<file path="config.mk">
export PLATFORM = ihp-sg13g2
export DESIGN_NAME = radix4_booth_seq_mult
export DESIGN_NICKNAME = d
export VERILOG_FILES = /design/src/rtl/radix4_booth_seq_mult.sv
export SDC_FILE = /design/constraint.sdc
export NUM_CORES = 1
export LEC_CHECK = 0
export ABC_CLOCK_PERIOD_IN_PS = 5250
export BUFFER_PORTS_ARGS = -buffer_cell sg13g2_buf_2
export CORE_ASPECT_RATIO = 1.2
export CORE_MARGIN = 17
export CORE_UTILIZATION = 40
export DETAILED_ROUTE_END_ITERATION = 16
export GPL_ROUTABILITY_DRIVEN = 0
export PLACE_DENSITY = 0.67
export SYNTH_ARGS = -nofsm -noshare
export SYNTH_HDL_FRONTEND = slang
export SYNTH_SLANG_ARGS = --single-unit
</file>
<file path="constraint.sdc">
create_clock -name clk -period 5.25 [get_ports clk]
set_clock_uncertainty 0.2 [all_clocks]
set_input_delay 0 -clock clk [delete_from_list [all_inputs] [get_ports clk]]
set_output_delay 0 -clock clk [all_outputs]
set_load 0.1 [all_outputs]
</file>
<file path="src/rtl/radix4_booth_seq_mult.sv">
// Sequential radix-4 Booth multiplier for unsigned operands, one digit per cycle.
// Exact or approximate (low-column truncated partial products) mode per operand pair.
//
// Ports:
//   clk, rst_n            clock, async active-low reset
//   in_valid/in_ready     operand handshake (a, b, mode sampled on accept)
//   out_valid/out_ready   product handshake (p, p_mode held until taken)
//   busy                  high while a product is being computed or waiting
`timescale 1ns/1ps
module radix4_booth_seq_mult #(
    parameter int WIDTH       = 32,
    parameter int APPROX_COLS = 16
) (
    input  logic                 clk,
    input  logic                 rst_n,
    input  logic                 in_valid,
    output logic                 in_ready,
    input  logic                 mode,
    input  logic [WIDTH-1:0]     a,
    input  logic [WIDTH-1:0]     b,
    output logic                 out_valid,
    input  logic                 out_ready,
    output logic [2*WIDTH-1:0]   p,
    output logic                 p_mode,
    output logic                 busy
);
    localparam int AW = 2*WIDTH + 2;
    localparam int BW = WIDTH + 3;
    localparam int ND = WIDTH/2 + 1;
    localparam int CW = $clog2(ND);
    localparam logic [CW-1:0] LAST = CW'(ND - 1);
    localparam logic [AW-1:0] APPROX_MASK =
        ~((AW'(1) << APPROX_COLS) - AW'(1));

    typedef enum logic [1:0] {
        S_IDLE,
        S_RUN,
        S_DONE
    } state_e;

    state_e               state_q, state_d;
    logic [AW-1:0]        mcand_q, mcand_d;
    logic [BW-1:0]        mplier_q, mplier_d;
    logic                 mode_q, mode_d;
    logic [AW-1:0]        acc_q, acc_d;
    logic [CW-1:0]        cnt_q, cnt_d;
    logic [2*WIDTH-1:0]   p_q, p_d;
    logic                 p_mode_q, p_mode_d;

    logic [AW-1:0]        pp;
    logic [AW-1:0]        pp_m;
    logic [AW-1:0]        acc_sum;

    always_comb begin
        state_d  = state_q;
        mcand_d  = mcand_q;
        mplier_d = mplier_q;
        mode_d   = mode_q;
        acc_d    = acc_q;
        cnt_d    = cnt_q;
        p_d      = p_q;
        p_mode_d = p_mode_q;

        // mplier_q[2:0] = {b[2i+1], b[2i], b[2i-1]}; mcand_q = a * 4^i
        unique case (mplier_q[2:0])
            3'b001, 3'b010: pp = mcand_q;
            3'b011:         pp = mcand_q << 1;
            3'b100:         pp = -(mcand_q << 1);
            3'b101, 3'b110: pp = -mcand_q;
            default:        pp = '0;
        endcase

        pp_m    = mode_q ? (pp & APPROX_MASK) : pp;
        acc_sum = acc_q + pp_m;

        unique case (state_q)
            S_IDLE: begin
                if (in_valid) begin
                    mcand_d  = {{(AW-WIDTH){1'b0}}, a};
                    // zero-extended by two bits, with b[-1] = 0 appended
                    mplier_d = {2'b00, b, 1'b0};
                    mode_d   = mode;
                    acc_d    = '0;
                    cnt_d    = '0;
                    state_d  = S_RUN;
                end
            end
            S_RUN: begin
                acc_d    = acc_sum;
                mcand_d  = mcand_q << 2;
                mplier_d = mplier_q >> 2;
                if (cnt_q == LAST) begin
                    p_d      = acc_sum[2*WIDTH-1:0];
                    p_mode_d = mode_q;
                    state_d  = S_DONE;
                end else begin
                    cnt_d = cnt_q + CW'(1);
                end
            end
            S_DONE: begin
                if (out_ready) begin
                    state_d = S_IDLE;
                end
            end
            default: state_d = S_IDLE;
        endcase
    end

    always_ff @(posedge clk or negedge rst_n) begin
        if (!rst_n) begin
            state_q  <= S_IDLE;
            mcand_q  <= '0;
            mplier_q <= '0;
            mode_q   <= 1'b0;
            acc_q    <= '0;
            cnt_q    <= '0;
            p_q      <= '0;
            p_mode_q <= 1'b0;
        end else begin
            state_q  <= state_d;
            mcand_q  <= mcand_d;
            mplier_q <= mplier_d;
            mode_q   <= mode_d;
            acc_q    <= acc_d;
            cnt_q    <= cnt_d;
            p_q      <= p_d;
            p_mode_q <= p_mode_d;
        end
    end

    assign in_ready  = (state_q == S_IDLE);
    assign out_valid = (state_q == S_DONE);
    assign busy      = (state_q != S_IDLE);
    assign p         = p_q;
    assign p_mode    = p_mode_q;

endmodule
</file>
==> metrics.cfg <==
[final_layout]
diodes=0
area_growth_pct=9.93
final_layout_size_suffix_gt1_frac=0.0840
nets=3162

[critical_path]
worstSetupEndpointType=flop
path_max_fanout=7
startpoint_type=flop
critPathKind=reg2reg
worst-path-buf-inv=5
cpMostUsedCell=o21ai_1
path_delay_family=simple AND/OR/NAND/NOR gates
worstPathArrival_ns=4.82
max_stage_delay_ns=0.29
cp.required_ns=5.19
cp_slowest_cell=and4_1

[hold_path]
hold_class=reg2reg

[global_routing]
grt_usage=0.0932
grt_overflow=0
grt_pass1_wl_mm=131
antenna_found_initial=0
grt_pass1_vias=20100
grt_start_max_net_pins=9

[clock_tree]
numCtsBuffers=39
worstSkewPairLatency_ns=0.27
clk_pin_slew_ns=0.02
clock_sinks=234
root_buffer=buf_16
cts_tree=done
cts.path.max_buffers=3
htreeDepth=3

[die]
die_w_um=311
ios=137
rows=87
start_util=0.405
die_area_mm2=0.114
dieHeight_um=367
core_mm2=0.0911
taps=0

[routing]
drt-vias-per-instance=6.82
routedWlPerCell_um=27.0
antenna_left=0
first_iter_violations=1649
post-route-drc-count=0
metal4_length_mm=5.25
drt_first_pass_iters=5
wl_metal3_mm=37.3
wl_metal2_mm=41.1
via_count=21100
highest_layer=Metal5
routed_wl_mm=83.7

[sta]
drv_fanout=0
period_minus_slack_ns=4.88
setup-violations-final=0
setup_ws_ns=0.371
max_freq_mhz=205
period_share=0.929
max_slew.worst_pin.slew_ns=0.597
max-slew-margin-rel=0.762
finalMaxSlewViolations=0
hold_viol=0

[synthesis]
ys_seq_area_frac=0.311
ys_top_cells_by_count=343 x nand2_1, 328 x o21ai_1, 254 x buf_1
ys_warn_count=1
synth_flop_cell=dfrbpq_1
ys_ff_latch=234
synthDistinctLibCells=40
yosys.cell_count.top_type=nand2_1
synth.area.top_cells=dfrbpq_1 31%, o21ai_1 8.1%, nand2_1 6.7%
syn_area_per_cell_um2=12.9
synth_top_area_cell=dfrbpq_1
netlist_area_mm2=0.0369
syn_nets=2930
synth_top_area_share=0.311
syn_inst=2861

[outcome]
outcome=complete, no violations

[placement]
io_buffer_count=136
dp_hpwl_mm=66.1
pre_cts_ws_ns=0.188

[job]
maxCapViolations=0

## state kept, by name, indices dropped and copies added, names as in the netlist
signal / count
acc_q: 64
cnt_q: 5
mcand_q: 64
mode_q: 1
mplier_q: 33
p: 64
p_mode: 1
state_q: 2
## cells by family (layout without fill, tap and decap cells)
logic type / count (synthesis) / count (layout) / share of synthesized area
buffers and inverters: 501 / 734 / 0.111
and+or+nand+nor: 1130 / 1130 / 0.276
AOI/OAI and AO/OA: 792 / 792 / 0.219
muxes: 38 / 38 / 0.0187
xor gates and xnor gates: 166 / 166 / 0.0653
DFF: 234 / 234 / 0.311
## stage by stage
stage,TNS [ns],hold WS [ns],instance area [um^2],instances,util
floorplan,0,-0.104,36900,2861,-
global placement,0,-0.0295,37100,2945,0.408
detailed placement,0,-0.0303,37100,2945,0.408
CTS,0,0.0487,40300,3064,0.442
global route,-0.101,0.0527,40600,3094,0.446
finish,0,0.0773,40600,3094,0.446
## metal layers
| metal | vias up | track usage |
|---|---|---|
| Metal3 | 896 | 0.147 |
| Metal4 | 12 | 0.00259 |
| Metal1 | 10500 | - |
| Metal2 | 9712 | 0.232 |
| Metal5 | - | 0.000208 |
## worst paths after layout
check                        startpoint            to  slack, ns  cells after the start
max in group asynchronous         rst_n     acc_q[39]       3.48                      7
min in group asynchronous         rst_n  mplier_q[13]       0.15                      2
min                        mplier_q[13]  mplier_q[13]       0.08                      2
max                          mcand_q[1]     acc_q[63]       0.37                     31
min reg2reg                mplier_q[13]  mplier_q[13]       0.08                      2
max reg2reg                  mcand_q[1]     acc_q[63]       0.37                     31
## timing repair
action / 4_1_cts / 5_1_grt
hold buffers: 77 / 0
setup buffers: 0 / 30
resized for setup: 0 / 16
setup endpoints to repair: 0 / 12
hold endpoints to repair: 72 / 0
## layout by cell type, fill, tap and decap left out, drive strengths merged
cell type,n
a21o,63
a21oi,225
a221oi,85
a22oi,91
and2,94
and3,21
and4,19
buf,542
dfrbpq,234
dlygate4sd3,77
inv,115
mux2,38
nand2,347
nand2b,42
nand3,78
nand3b,27
nand4,57
nor2,193
nor2b,42
nor3,80
nor4,47
o21ai,328
or2,41
or3,23
or4,19
xnor2,117
xor2,49
## tightest hold or removal path, cell delays in order, from the launching register on
cell and delay, ns:
dfrbpq_1 0.17, nand2_1 0.03, o21ai_1 0.04
## area by class of cell
type / count / area, um^2
fill: 5604 / 50500
inverter: 115 / 628
clock buffer: 42 / 1910
sequential: 234 / 11500
multi-input combinational: 2126 / 21400
timing repair buffer: 577 / 5190
Power is left out: the tool's default activity adds up to more than one toggle a clock period on the data nets, which glitch-free logic cannot reach.
